### config.mk
export PLATFORM = asap7
export DESIGN_NAME = busca_instrucao
export DESIGN_NICKNAME = d
export VERILOG_FILES = /design/src/rtl/busca_instrucao.sv
export SDC_FILE = /design/constraint.sdc
export NUM_CORES = 1
export LEC_CHECK = 0
export ABC_AREA = 1
export BUFFER_PORTS_ARGS = -buffer_cell BUFx2_ASAP7_75t_R
export CAP_MARGIN = 20
export CORE_MARGIN = 1
export CORE_UTILIZATION = 35
export CORNER = BC
export DETAILED_ROUTE_END_ITERATION = 8
export PLACE_DENSITY_LB_ADDON = 0.3
export REMOVE_ABC_BUFFERS = 1
export SETUP_SLACK_MARGIN = 30.0
export SLEW_MARGIN = 20
export SYNTH_ARGS = -nofsm -noshare
export SYNTH_HDL_FRONTEND = slang
export SYNTH_SLANG_ARGS = --single-unit
### constraint.sdc
# times in ps, capacitances in fF
create_clock -name clock -period 205 [get_ports clock]
set_input_delay 10.25 -clock clock [delete_from_list [all_inputs] [get_ports clock]]
set_output_delay 10.25 -clock clock [all_outputs]
set_load 0.5 [all_outputs]
### src/rtl/busca_instrucao.sv
// busca_instrucao: instruction-fetch stage wrapped around the program counter.
//
// Fetches the word at estado_pc from instruction memory over a req/ack
// handshake, holds it for decode behind a valid/ready handshake and computes
// the next PC (prox_instrucao), which the PC register loads on every edge.
//
// Ports:
//   clock, reset              - rising-edge clock, async active-low reset
//   estado_pc / prox_instrucao - current PC in, next PC out (combinational)
//   mem_req, mem_addr          - memory read request and word address
//   mem_ack, mem_dado          - memory read completion and returned word
//   desvio, desvio_alvo        - redirect from execute and its target
//   id_pronto                  - decode accepts the held instruction
//   if_valido, if_instrucao    - held instruction and its valid flag
//   if_pc, if_pc4              - address of held instruction and that + 4
module busca_instrucao #(
    parameter logic [31:0] NOP = 32'h00000013
) (
    input  logic        clock,
    input  logic        reset,
    input  logic [31:0] estado_pc,
    output logic [31:0] prox_instrucao,
    output logic        mem_req,
    output logic [31:0] mem_addr,
    input  logic        mem_ack,
    input  logic [31:0] mem_dado,
    input  logic        desvio,
    input  logic [31:0] desvio_alvo,
    input  logic        id_pronto,
    output logic        if_valido,
    output logic [31:0] if_instrucao,
    output logic [31:0] if_pc,
    output logic [31:0] if_pc4
);

    typedef enum logic [1:0] {
        Busca    = 2'd0,  // request outstanding
        Saida    = 2'd1,  // instruction held for decode
        Descarte = 2'd2   // stale request outstanding, data will be dropped
    } estado_e;

    estado_e     estado_q, estado_d;
    logic [31:0] instrucao_q, instrucao_d;
    logic [31:0] pc_q, pc_d;
    logic [31:0] end_pendente_q, end_pendente_d;
    logic [31:0] addr_sel;

    always_ff @(posedge clock or negedge reset) begin
        if (!reset) begin
            estado_q       <= Busca;
            instrucao_q    <= NOP;
            pc_q           <= 32'd0;
            end_pendente_q <= 32'd0;
        end else begin
            estado_q       <= estado_d;
            instrucao_q    <= instrucao_d;
            pc_q           <= pc_d;
            end_pendente_q <= end_pendente_d;
        end
    end

    always_comb begin
        estado_d       = estado_q;
        instrucao_d    = instrucao_q;
        pc_d           = pc_q;
        end_pendente_d = end_pendente_q;
        prox_instrucao = estado_pc;
        mem_req        = 1'b0;
        addr_sel       = estado_pc;

        unique case (estado_q)
            Busca: begin
                mem_req = 1'b1;
                if (desvio) begin
                    prox_instrucao = desvio_alvo;
                    // Without the ack the request stays live on the bus; keep its
                    // address stable while the PC already moves to the target.
                    if (!mem_ack) begin
                        end_pendente_d = estado_pc;
                        estado_d       = Descarte;
                    end
                end else if (mem_ack) begin
                    instrucao_d    = mem_dado;
                    pc_d           = estado_pc;
                    prox_instrucao = estado_pc + 32'd4;
                    estado_d       = Saida;
                end
            end
            Saida: begin
                if (desvio) begin
                    instrucao_d    = NOP;
                    prox_instrucao = desvio_alvo;
                    estado_d       = Busca;
                end else if (id_pronto) begin
                    estado_d = Busca;
                end
            end
            Descarte: begin
                mem_req  = 1'b1;
                addr_sel = end_pendente_q;
                if (desvio) begin
                    prox_instrucao = desvio_alvo;
                end
                if (mem_ack) begin
                    estado_d = Busca;
                end
            end
            default: begin
                estado_d = Busca;
            end
        endcase

        // No request may be seen on the bus while the block is held in reset.
        if (!reset) begin
            mem_req = 1'b0;
        end
    end

    assign mem_addr     = {addr_sel[31:2], 2'b00};
    assign if_valido    = (estado_q == Saida);
    assign if_instrucao = instrucao_q;
    assign if_pc        = pc_q;
    assign if_pc4       = pc_q + 32'd4;

endmodule

# Word level (Yosys, flattened, before mapping)
# Index checks and enable logic that the tools add are counted.
# totals
reg_bits	98
input_bits	101
output_inout_bits	162
wordCells	43
# classes
n_addsub	2
eq_ne	9
muxes	18
n_bitwise	2
reduce_logical	8
# op_table
op	n
$mux W32	7
$pmux W32 S2	2
$add A32 B3 Y32 const B	2
$mux W2	6
$ne A3 B3 Y1 const B	3
$ne A2 B2 Y1 const B	4
$reduce_and A4 Y1	2
$pmux W2 S3	1
$reduce_and A3 Y1	2
$reduce_or A2 Y1	2
$eq A2 B1 Y1 const B	1
$eq A2 B2 Y1 const B	1
$logic_not A2 Y1	1
$mux W1	2
$not A1 Y1	2
$reduce_bool A2 Y1	1

# Logic depth before layout (Yosys ltp)
# Gate-level depths: netlist (run 1).
# depth
word_depth	4
mapped_depth	11
mapped_depth_nobuf	10

# Worst setup path after synthesis (run 1)
# OpenSTA, ideal clock, no wires.
# synth_timing
path_type	register -> output
from	register pc_q[2], in the netlist if_pc[2]
to	output port if_pc4[27]
arrival_ps	185.8
required_time_ps	194.8
slack_ps	8.9
stages_incl_launch_ff	7
path_buffers	0
cell_sequence	DFFASRHQNx1 > NOR2x2 > NAND2x2 > NOR3x2 > NAND3x2 > NOR3x2 > XOR2x2
# synth_via
elab_chain_len	1
# synth_rtl
item	line_no	text
start, declared	44	logic [31:0] pc_q, pc_d;
start signal, assigned	57	pc_q <= pc_d;
$add A32 B3 Y32	123	assign if_pc4 = pc_q + 32'd4;
end, declared	33	output logic [31:0] if_pc4
# No other way between the ends.

# Final worst setup path (run 1)
# layout_timing
from	register pc_q[3], in the netlist if_pc[3]
to	output port if_pc4[25]
# Same word-level chain as after synthesis.

==> impl_metrics.csv, run 1 <==
group,metric,value,unit
status,status,"finished, violations left",
status,violations,"negative setup slack",
power_and_ir_drop,clkPwrFrac,0.134,
synth,ys_top_cells_by_area,"DFFASRHQNx1 (33%), NOR2x1 (8.8%), NAND2x1 (8.6%), AO21x1 (7.9%), OA21x2 (5.4%)",
cells_and_area,synthToLayoutAreaGrowth,56.2,%
placed_design,dp_cells,1358,
worst_setup_path,timing.rr.end,"if_pc[26]",
floorplanning,rows,64,
power_and_ir_drop,p_sw,0.00119,W
worst_setup_path,cp-end-kind,"primary output",
worst_setup_path,reg2reg_from,"estado_q[1]",
placed_design,gp_congestion,0.569,
route,first_iter_violations,185,
synth,syn_area,109,µm²
worst_setup_path,worstSetupPathType,"reg -> out",
route,wl_m3,1.73,mm
floorplanning,die_area,385,µm²
worst_setup_path,r2r_cells,11,
worst_setup_path,arrival,240,ps
power_and_ir_drop,cellLeakagePower,101,nW
power_and_ir_drop,power.density,18600,nW/µm²
route,wl_per_cell,2.24,µm
power_and_ir_drop,sequentialPowerShare,0.315,
global_route,grt_max_degree,37,
synth,synth-main-ff-cell,"DFFASRHQNx1",
clock_tree,clkTransAtPathRegs,24,ps
route,firstDrtPassIters,4,
route,drtAntennaViolNets,0,
global_route,grt_first_pass_wirelength,5.36,mm
clock_tree,cts_made_buffers,9,
hold_path,worstHoldPathType,"in -> reg",
synth,ys_ff_latch,96,
synth,yosysTopAreaCell,"DFFASRHQNx1",
cells_and_area,final_cell_mix,"BUFx2 (362), BUFx3 (122), INVx1 (108)",
cells_and_area,final_layout_size_suffix_gt1_frac,0.541,
global_route,grt_pass1_vias,9833,
worst_setup_path,crit_fanout,4,
route,wl_m4,367,µm
timing,rsz0062_at_grt,"yes",
power_and_ir_drop,peakVddDrop,0.00456,V
power_and_ir_drop,p_sw_frac,0.377,
synth,synthArstFlopShare,1.00,
global_route,grt_overflow,0,
hold_path,worstHoldStart,"estado_pc[8]",
route,vias_per_cell,6.62,
synth,synth_cells,883,
timing,setup_slack,-45.5,ps
cells_and_area,postLayoutCoreUtil,0.560,
worst_setup_path,start_kind,"flip-flop",
power_and_ir_drop,intPower,0.00197,W
timing,final-hold-violation-count,0,
floorplanning,core-area,303,µm²
cells_and_area,diodes,0,
cells_and_area,finalNetCount,1596,
timing,fin_crit,251,ps
route,drc,0,
floorplanning,fp.dieH,19.6,µm
cells_and_area,layout_commonest_cell,"BUFx2",
timing,fmax,3990,MHz
clock_tree,clock_latency,54,ps
timing,slew_headroom,0.810,
floorplanning,die_w,19.6,µm
placed_design,dpl.hpwl,2.50,mm
clock_tree,numClockSinks,96,
timing,worst_slew_pin_slew,60.7,ps
synth,yosysUniqueCellTypes,40,
route,wirelength,3.65,mm
synth,synth.top_cell.area_share,0.335,
hold_path,min_to,"if_pc[8]",
floorplanning,initial_core_util,0.358,
timing,setup_violations,145,
global_route,gr-usage-all-layers,0.113,
clock_tree,cts-root-buf,"BUFx4",
floorplanning,top_level_ports,263,
cells_and_area,layout.cells.non_filler,1628,
clock_tree,tritoncts,"built",
synth,syn_avg_cell_area,0.123,µm²
run,maxCapViolCount,0,
hold_path,min_path_cells,4,
timing,period_share,1.22,
timing,slew_viol_final,0,
clock_tree,cts_max_level,3,
route,m2Wirelength,1.27,mm
placed_design,numPortBuffers,260,
synth,ys_warn_count,1,
synth,yosysSeqAreaShare,0.335,
worst_setup_path,required,195,ps
worst_setup_path,r2r_slack,-18,ps
clock_tree,clock_path_buffers,2,
timing,fin_worst_skew,6.02,ps
route,vias,10800,
power_and_ir_drop,power_frac_comb,0.551,
cells by family after synthesis:
kind of cell / synth area share
other: 0.000805
AOI/OAI and AO/OA: 0.237
xor gates and xnor gates: 0.0282
DFF: 0.335
buffers and inverters: 0.0944
and+or+nand+nor: 0.305
area by class of cell:
| type | count | area (µm²) |
|---|---|---|
| flip-flops and latches | 96 | 36.4 |
| clock inverters | 7 | 1.34 |
| clock buffers | 9 | 0.919 |
| repair buffers | 562 | 51.1 |
| tie cells | 98 | 4.29 |
| fillers | 1561 | 133 |
| multi-input cells | 602 | 66.1 |
| inverters | 126 | 5.96 |
| well taps | 128 | 3.73 |
critical path, stage by stage, from the launching register on:
cell         delay (ps)
DFFASRHQNx1          51
NOR2x2               15
NAND2x2              13
NOR3x2               14
NAND3x2              23
BUFx6f               18
NOR3x2               11
AND2x2               20
NOR2x1                8
BUFx3                13
routing by layer:
| layer | part of all wire | global-route usage | up-vias |
|---|---|---|---|
| M1 | - | - | 3996 |
| M2 | 0.35 | 0.245 | 5745 |
| M3 | 0.47 | 0.226 | 814 |
| M4 | 0.10 | 0.0274 | 224 |
| M5 | 0.079 | 0.0534 | 0 |
| M6 | 0 | 0 | 0 |
| M7 | 0 | 0 | - |
through the flow:
stage | TNS, ps | hold slack [ps] | instance area, µm² | power [W] | setup WS [ps]
floorplan | -15660 | -15.5 | 108 | 0.00178 | -157
global placement | 0 | 19.8 | 136 | 0.00232 | 0.625
detailed placement | -53.7 | 19.7 | 136 | 0.00233 | -2.69
CTS | -2731 | 0.127 | 165 | 0.00305 | -50.0
global route | -4471 | 0.507 | 170 | 0.00326 | -58.2
finish | -3362 | 1.32 | 170 | 0.00316 | -45.5
worst max-delay path by stage:
| stage | startpoint | endpoint | slack [ps] | cells after the start |
|---|---|---|---|---|
| detailed placement | estado_q[1] | if_instrucao[15] | -3 | 7 |
| global placement | estado_q[1] | if_instrucao[30] | 0.6 | 7 |
| global route | if_pc[2] | if_pc4[25] | -58 | 9 |
| CTS | if_pc[3] | if_pc4[29] | -50 | 8 |
| floorplan | estado_q[0] | if_instrucao[10] | -157 | 6 |
| finish | if_pc[3] | if_pc4[25] | -46 | 9 |
Yosys cell counts (17+ instances only):
cell         instances
AND2x2              32
BUFx2               46
OAI21x1             26
XOR2x2              18
DFFASRHQNx1         96
AO21x1              98
NAND2x1            107
AND3x1              17
OA21x2              57
NOR2x1             109
AOI21x1             17
AO32x1              32
INVx1              115
flip-flops by register name, summed over array words and instances (netlist names):
name / flops
if_pc: 32
estado_q: 2
end_pendente_q: 30
if_instrucao: 32
power groups by stage:
stage | Combinational, W | Clock (W) | Sequential, W
6_report | 0.00174 | 0.000423 | 0.000993
5_1_grt | 0.00181 | 0.000444 | 0.00100
4_1_cts | 0.00165 | 0.000425 | 0.000979
3_5_place_dp | 0.00134 | 0 | 0.000988
3_3_place_gp | 0.00134 | 0 | 0.000986
2_1_floorplan | 0.000793 | 0 | 0.000983
repair_timing:
| item | CTS | global route |
|---|---|---|
| endpoints found under the hold margin | 104 | 1 |
| gates cloned | 21 | 5 |
| setup endpoints to repair | 180 | 188 |
| gates resized for setup | 205 | 76 |
| setup buffers | 36 | 12 |
| pin swaps | 50 | 20 |
| hold buffers | 179 | 1 |
No activity file was read; power rests on OpenSTA's default activity.
==> inputs of run 2 (changes only) <==
clock period = 230 ps   (was 205 ps; I/O delays follow)
==> impl_metrics.csv, run 2 (synthesis gave the netlist of run 1 again) <==
group,metric,value,unit
cells_and_area,postLayoutCoreUtil,0.553,
placed_design,dpl.hpwl,2.46,mm
route,drc,0,
run,maxCapViolCount,0,
worst_setup_path,crit_family,"simple AND/OR/NAND/NOR gates",
route,wl_m4,392,µm
worst_setup_path,cp-end-kind,"primary output",
cells_and_area,final_cell_mix,"BUFx2 (346), BUFx3 (125), INVx1 (113)",
cells_and_area,synthToLayoutAreaGrowth,54.2,%
worst_setup_path,max_stage_delay,52,ps
clock_tree,clkTransAtPathRegs,26,ps
worst_setup_path,start_kind,"flip-flop",
worst_setup_path,arrival,241,ps
timing,hold_ws,2.39,ps
placed_design,numPortBuffers,260,
route,vias_per_cell,6.61,
route,first_iter_violations,159,
global_route,grt_max_degree,60,
route,firstDrtPassIters,4,
global_route,gr-usage-all-layers,0.112,
timing,slew_viol_final,0,
route,wl_per_cell,2.29,µm
timing,rsz0062_at_grt,"yes",
timing,final-hold-violation-count,0,
timing,setup_violations,84,
timing,period_share,1.10,
cells_and_area,finalNetCount,1575,
worst_setup_path,crit_fanout,6,
clock_tree,tritoncts,"built",
clock_tree,clock_path_buffers,2,
floorplanning,die_area,385,µm²
cells_and_area,diodes,0,
global_route,grt_pass1_vias,9831,
route,vias,10600,
cells_and_area,final_layout_size_suffix_gt1_frac,0.529,
route,wl_m3,1.77,mm
floorplanning,core-area,303,µm²
clock_tree,cts_made_buffers,9,
route,m2Wirelength,1.27,mm
cells_and_area,ff_latch_area,36.4,µm²
cells_and_area,layout_commonest_cell,"BUFx2",
clock_tree,numClockSinks,96,
worst_setup_path,worstSetupPathType,"reg -> out",
clock_tree,cts-root-buf,"BUFx4",
worst_setup_path,required,219,ps
floorplanning,die_w,19.6,µm
power_and_ir_drop,peakVddDrop,0.00412,V
global_route,grt_first_pass_wirelength,5.32,mm
worst_setup_path,r2r_slack,20,ps
clock_tree,cts_max_level,3,
worst_setup_path,path_buf_inv,1,
global_route,grt_overflow,0,
timing,fmax,3960,MHz
floorplanning,top_level_ports,263,
timing,slew_headroom,0.736,
floorplanning,rows,64,
worst_setup_path,slowest_stage,"DFFASRHQNx1",
timing,setup_slack,-22.8,ps
status,violations,"negative setup slack",
worst_setup_path,path_cells,"NOR2x2 -> NAND2x2 -> NOR3x2 -> NAND3x2 -> NOR3x2 -> AND2x4 -> NOR2x2 -> BUFx3",
power_and_ir_drop,cellLeakagePower,97.9,nW
route,wirelength,3.67,mm
status,status,"finished, violations left",
timing,worst_slew_pin_slew,84.3,ps
route,drtAntennaViolNets,0,
timing,fin_worst_skew,5.37,ps
floorplanning,fp.dieH,19.6,µm
power_and_ir_drop,power.density,16800,nW/µm²
placed_design,gp_congestion,0.566,
clock_tree,clock_latency,53,ps
floorplanning,initial_core_util,0.358,
timing,fin_crit,253,ps
cells_and_area,filler_cell_count,1601,
cells_and_area,multi_input_area,66.2,µm²
hold_path,worstHoldPathType,"in -> reg",
-- run 2: worst paths after layout --
kind | startpoint | end | cells after the start
min in group asynchronous | reset | if_instrucao[27] | 5
setup / recovery | if_pc[3] | if_pc4[29] | 8
hold / removal | mem_dado[4] | if_instrucao[4] | 6
setup reg to reg | estado_q[1] | end_pendente_q[31] | 9
hold reg to reg | if_instrucao[0] | if_instrucao[0] | 1
max in group asynchronous | reset | if_instrucao[0] | 5
-- run 2: per-layer routing --
| layer | vias up | part of all wire | GRT usage |
|---|---|---|---|
| M1 | 3954 | - | - |
| M2 | 5642 | 0.34 | 0.246 |
| M3 | 804 | 0.48 | 0.223 |
| M4 | 222 | 0.11 | 0.0303 |
| M5 | 4 | 0.066 | 0.0459 |
| M6 | 2 | 0 | 0.000164 |
| M7 | - | 0.0011 | 0.00117 |
-- run 2: power by group --
group / switching [W] / leakage [nW] / internal (W)
clock: 0.000270 / 1.39 / 0.000128
sequential: 0.000139 / 10.9 / 0.000752
combinational: 0.000668 / 85.5 / 0.000862
-- run 2: worst register-to-register path, stage by stage (launching register included) --
cell,delay (ps)
DFFASRHQNx1,49
BUFx3,21
NAND2x2,15
BUFx6f,18
INVx5,8
BUFx6f,13
AND3x4,24
BUFx12f,20
NOR2x2,16
AO21x1,12
-- run 2: area by class of cell --
| type | count | share of cell area |
|---|---|---|
| well taps | 128 | 0.0223 |
| inverters | 126 | 0.0351 |
| tie cells | 98 | 0.0256 |
| repair buffers | 540 | 0.288 |
| multi-input cells | 602 | 0.395 |
| clock buffers | 9 | 0.00548 |
| clock inverters | 7 | 0.0115 |
| flip-flops and latches | 96 | 0.217 |
| repair inverters | 1 | 0.000609 |
-- run 2: what timing repair did --
action / CTS / global route
cloned: 11 / 16
hold endpoints to repair: 103 / 2
hold buffers: 173 / 2
pin swaps: 45 / 28
endpoints found under the setup margin: 118 / 173
resized for setup: 181 / 114
setup buffers: 44 / 11
-- run 2: metrics by stage --
step	setup TNS, ps	area (µm²)	setup slack [ps]	instances	power [W]
after global routing	-1693	168	-37.0	1607	0.00292
final	-770	168	-22.8	1607	0.00282
after CTS	-741	160	-27.3	1578	0.00269
after global placement	0	134	17.0	1334	0.00203
after floorplan	-12107	108	-132	921	0.00158
after detailed placement	0	134	13.9	1334	0.00204
==> inputs of run 3 (changes only) <==
MAX_ROUTING_LAYER = M5   (was default)
clock period = 280 ps   (was 230 ps; I/O delays follow)
==> impl_metrics.csv, run 3 (synthesis gave the netlist of run 1 again) <==
group,metric,value,unit
status,status,"complete, no violations",
global_route,grt_overflow,0,
placed_design,pre_cts_slack,28.2,ps
clock_tree,tritoncts,"built",
floorplanning,initial_core_util,0.358,
worst_setup_path,slowest_stage,"DFFASRHQNx1",
power_and_ir_drop,cellLeakagePower,83.4,nW
worst_setup_path,crit_family,"simple AND/OR/NAND/NOR gates",
cells_and_area,final_cell_mix,"BUFx2 (405), INVx1 (111), NOR2x1 (104)",
timing,setup_slack,21.7,ps
timing,fmax,3870,MHz
worst_setup_path,max_stage_delay,51,ps
timing,fin_worst_skew,3.24,ps
global_route,grtUsagem4,0.0242,
global_route,grt_use_m2,0.222,
worst_setup_path,required,266,ps
worst_setup_path,start_kind,"flip-flop",
timing,slew_viol_final,0,
placed_design,dpl.hpwl,2.44,mm
power_and_ir_drop,power.density,14000,nW/µm²
cells_and_area,layout.cells.non_filler,1563,
hold_path,worstHoldPathType,"in -> reg",
worst_setup_path,path_cells,"NOR2x2 -> NAND2x2 -> NOR3x2 -> NAND3x2 -> NOR2x2 -> AND2x4 -> XOR2x1 -> BUFx3",
route,drtAntennaViolNets,0,
placed_design,dp_cells,1328,
route,vias,10100,
timing,setup_violations,0,
route,wirelength,3.29,mm
global_route,grt_pass1_vias,9420,
global_route,grt_util_m3,0.208,
floorplanning,fp.dieH,19.6,µm
floorplanning,die_w,19.6,µm
placed_design,gp_congestion,0.637,
cells_and_area,postLayoutCoreUtil,0.513,
global_route,grt_first_pass_wirelength,4.92,mm
power_and_ir_drop,p_sw_frac,0.374,
worst_setup_path,cp-end-kind,"primary output",
power_and_ir_drop,intPower,0.00136,W
timing,period_share,0.922,
worst_setup_path,path_depth,8,
floorplanning,top_level_ports,263,
floorplanning,core-area,303,µm²
clock_tree,clock_latency,51,ps
route,first_iter_violations,212,
worst_setup_path,arrival,244,ps
timing,rsz0062_at_grt,"yes",
worst_setup_path,crit_fanout,4,
global_route,grt-busiest-layer,"M2",
cells_and_area,layout_commonest_cell,"BUFx2",
route,drc,0,
timing,fin_setup_tns,0,ps
power_and_ir_drop,p_sw,0.000814,W
timing,hold_ws,4.17,ps
clock_tree,cts-root-buf,"BUFx4",
placed_design,numPortBuffers,260,
worst_setup_path,crit_top_cell,"NOR2x2",
worst_setup_path,r2r_cells,7,
clock_tree,clkTransAtPathRegs,24,ps
power_and_ir_drop,clkPwrFrac,0.154,
route,vias_per_cell,6.49,
timing,final-hold-violation-count,0,
cells_and_area,final_layout_size_suffix_gt1_frac,0.482,
clock_tree,clock_path_buffers,2,
power_and_ir_drop,sequentialPowerShare,0.327,
route,firstDrtPassIters,4,
timing,slew_headroom,0.438,
clock_tree,cts_made_buffers,9,
floorplanning,rows,64,
clock_tree,numClockSinks,96,
run,maxCapViolCount,0,
cells_and_area,synthToLayoutAreaGrowth,43.1,%
cells_and_area,diodes,0,
power_and_ir_drop,power_frac_comb,0.519,
worst_setup_path,worstSetupPathType,"reg -> out",
global_route,grt_max_degree,60,
power_and_ir_drop,peakVddDrop,0.00436,V
cells_and_area,finalNetCount,1531,
hold_path,min_path_cells,4,
timing,worst_slew_pin_slew,180,ps
timing,fin_crit,258,ps
route,wl_per_cell,2.11,µm
clock_tree,cts_max_level,3,
worst_setup_path,path_buf_inv,1,
global_route,gr-usage-all-layers,0.132,
floorplanning,die_area,385,µm²
cells_and_area,filler_cell_count,1637,
run 3: cell count changes in the layout (fill, tap and decap cells not counted), moves of 21 or more:
cell,before,now
BUFx2,346,405
NOR2x1,76,104
BUFx3,125,61
NAND2x1,81,102
BUFx6f,46,23
NOR2x2,43,15
NAND2x2,38,17
run 3: per-layer routing:
layer | up-vias | share of wire | wire (µm)
M7 | - | 0 | 0
M6 | 0 | 0 | 0
M5 | 0 | 0.068 | 224
M4 | 201 | 0.082 | 270
M3 | 644 | 0.48 | 1580
M2 | 5431 | 0.37 | 1220
M1 | 3865 | - | -
run 3: cell type report:
type                    count  area, µm²  share of cell area
repair buffers            496       39.7               0.255
well taps                 128       3.73              0.0240
multi-input cells         601       62.8               0.404
flip-flops and latches     96       36.4               0.234
tie cells                  98       4.29              0.0276
inverters                 126       5.85              0.0376
clock buffers              10       1.15             0.00741
clock inverters             6       1.52             0.00975
repair inverters            2      0.146            0.000938
run 3: final timing paths:
kind                                 startpoint                 end  slack [ps]
worst max-delay path                   if_pc[3]          if_pc4[31]          22
worst min-delay path              estado_pc[11]  end_pendente_q[11]           4
worst max register to register      estado_q[0]           if_pc[26]          32
worst min register to register  if_instrucao[0]     if_instrucao[0]          40
max in group asynchronous                 reset     if_instrucao[4]         230
min in group asynchronous                 reset            if_pc[7]           5
run 3: repair_timing:
item	in CTS	in global routing
endpoints found under the hold margin	92	0
hold buffers	166	0
gates resized for setup	26	50
cloned	1	4
setup endpoints to repair	91	68
pin swaps	12	21
setup buffers	29	19
run 3: worst min-delay path, delay by kind of cell:
kind,cells,cell delay [ps]
buf+inv,3,42
compound gates,1,14
run 3: metrics by stage:
stage | total power (W) | cell area, µm²
2_1_floorplan | 0.00130 | 108
3_3_place_gp | 0.00166 | 133
3_5_place_dp | 0.00167 | 133
4_1_cts | 0.00213 | 152
5_1_grt | 0.00225 | 155
6_report | 0.00218 | 155
run 3: power groups by stage:
| stage | logic (W) | registers, W | clock network (W) |
|---|---|---|---|
| 2_1_floorplan | 0.000581 | 0.000720 | 0 |
| 3_3_place_gp | 0.000929 | 0.000729 | 0 |
| 3_5_place_dp | 0.000936 | 0.000730 | 0 |
| 4_1_cts | 0.00108 | 0.000710 | 0.000339 |
| 5_1_grt | 0.00118 | 0.000719 | 0.000354 |
| 6_report | 0.00113 | 0.000711 | 0.000336 |
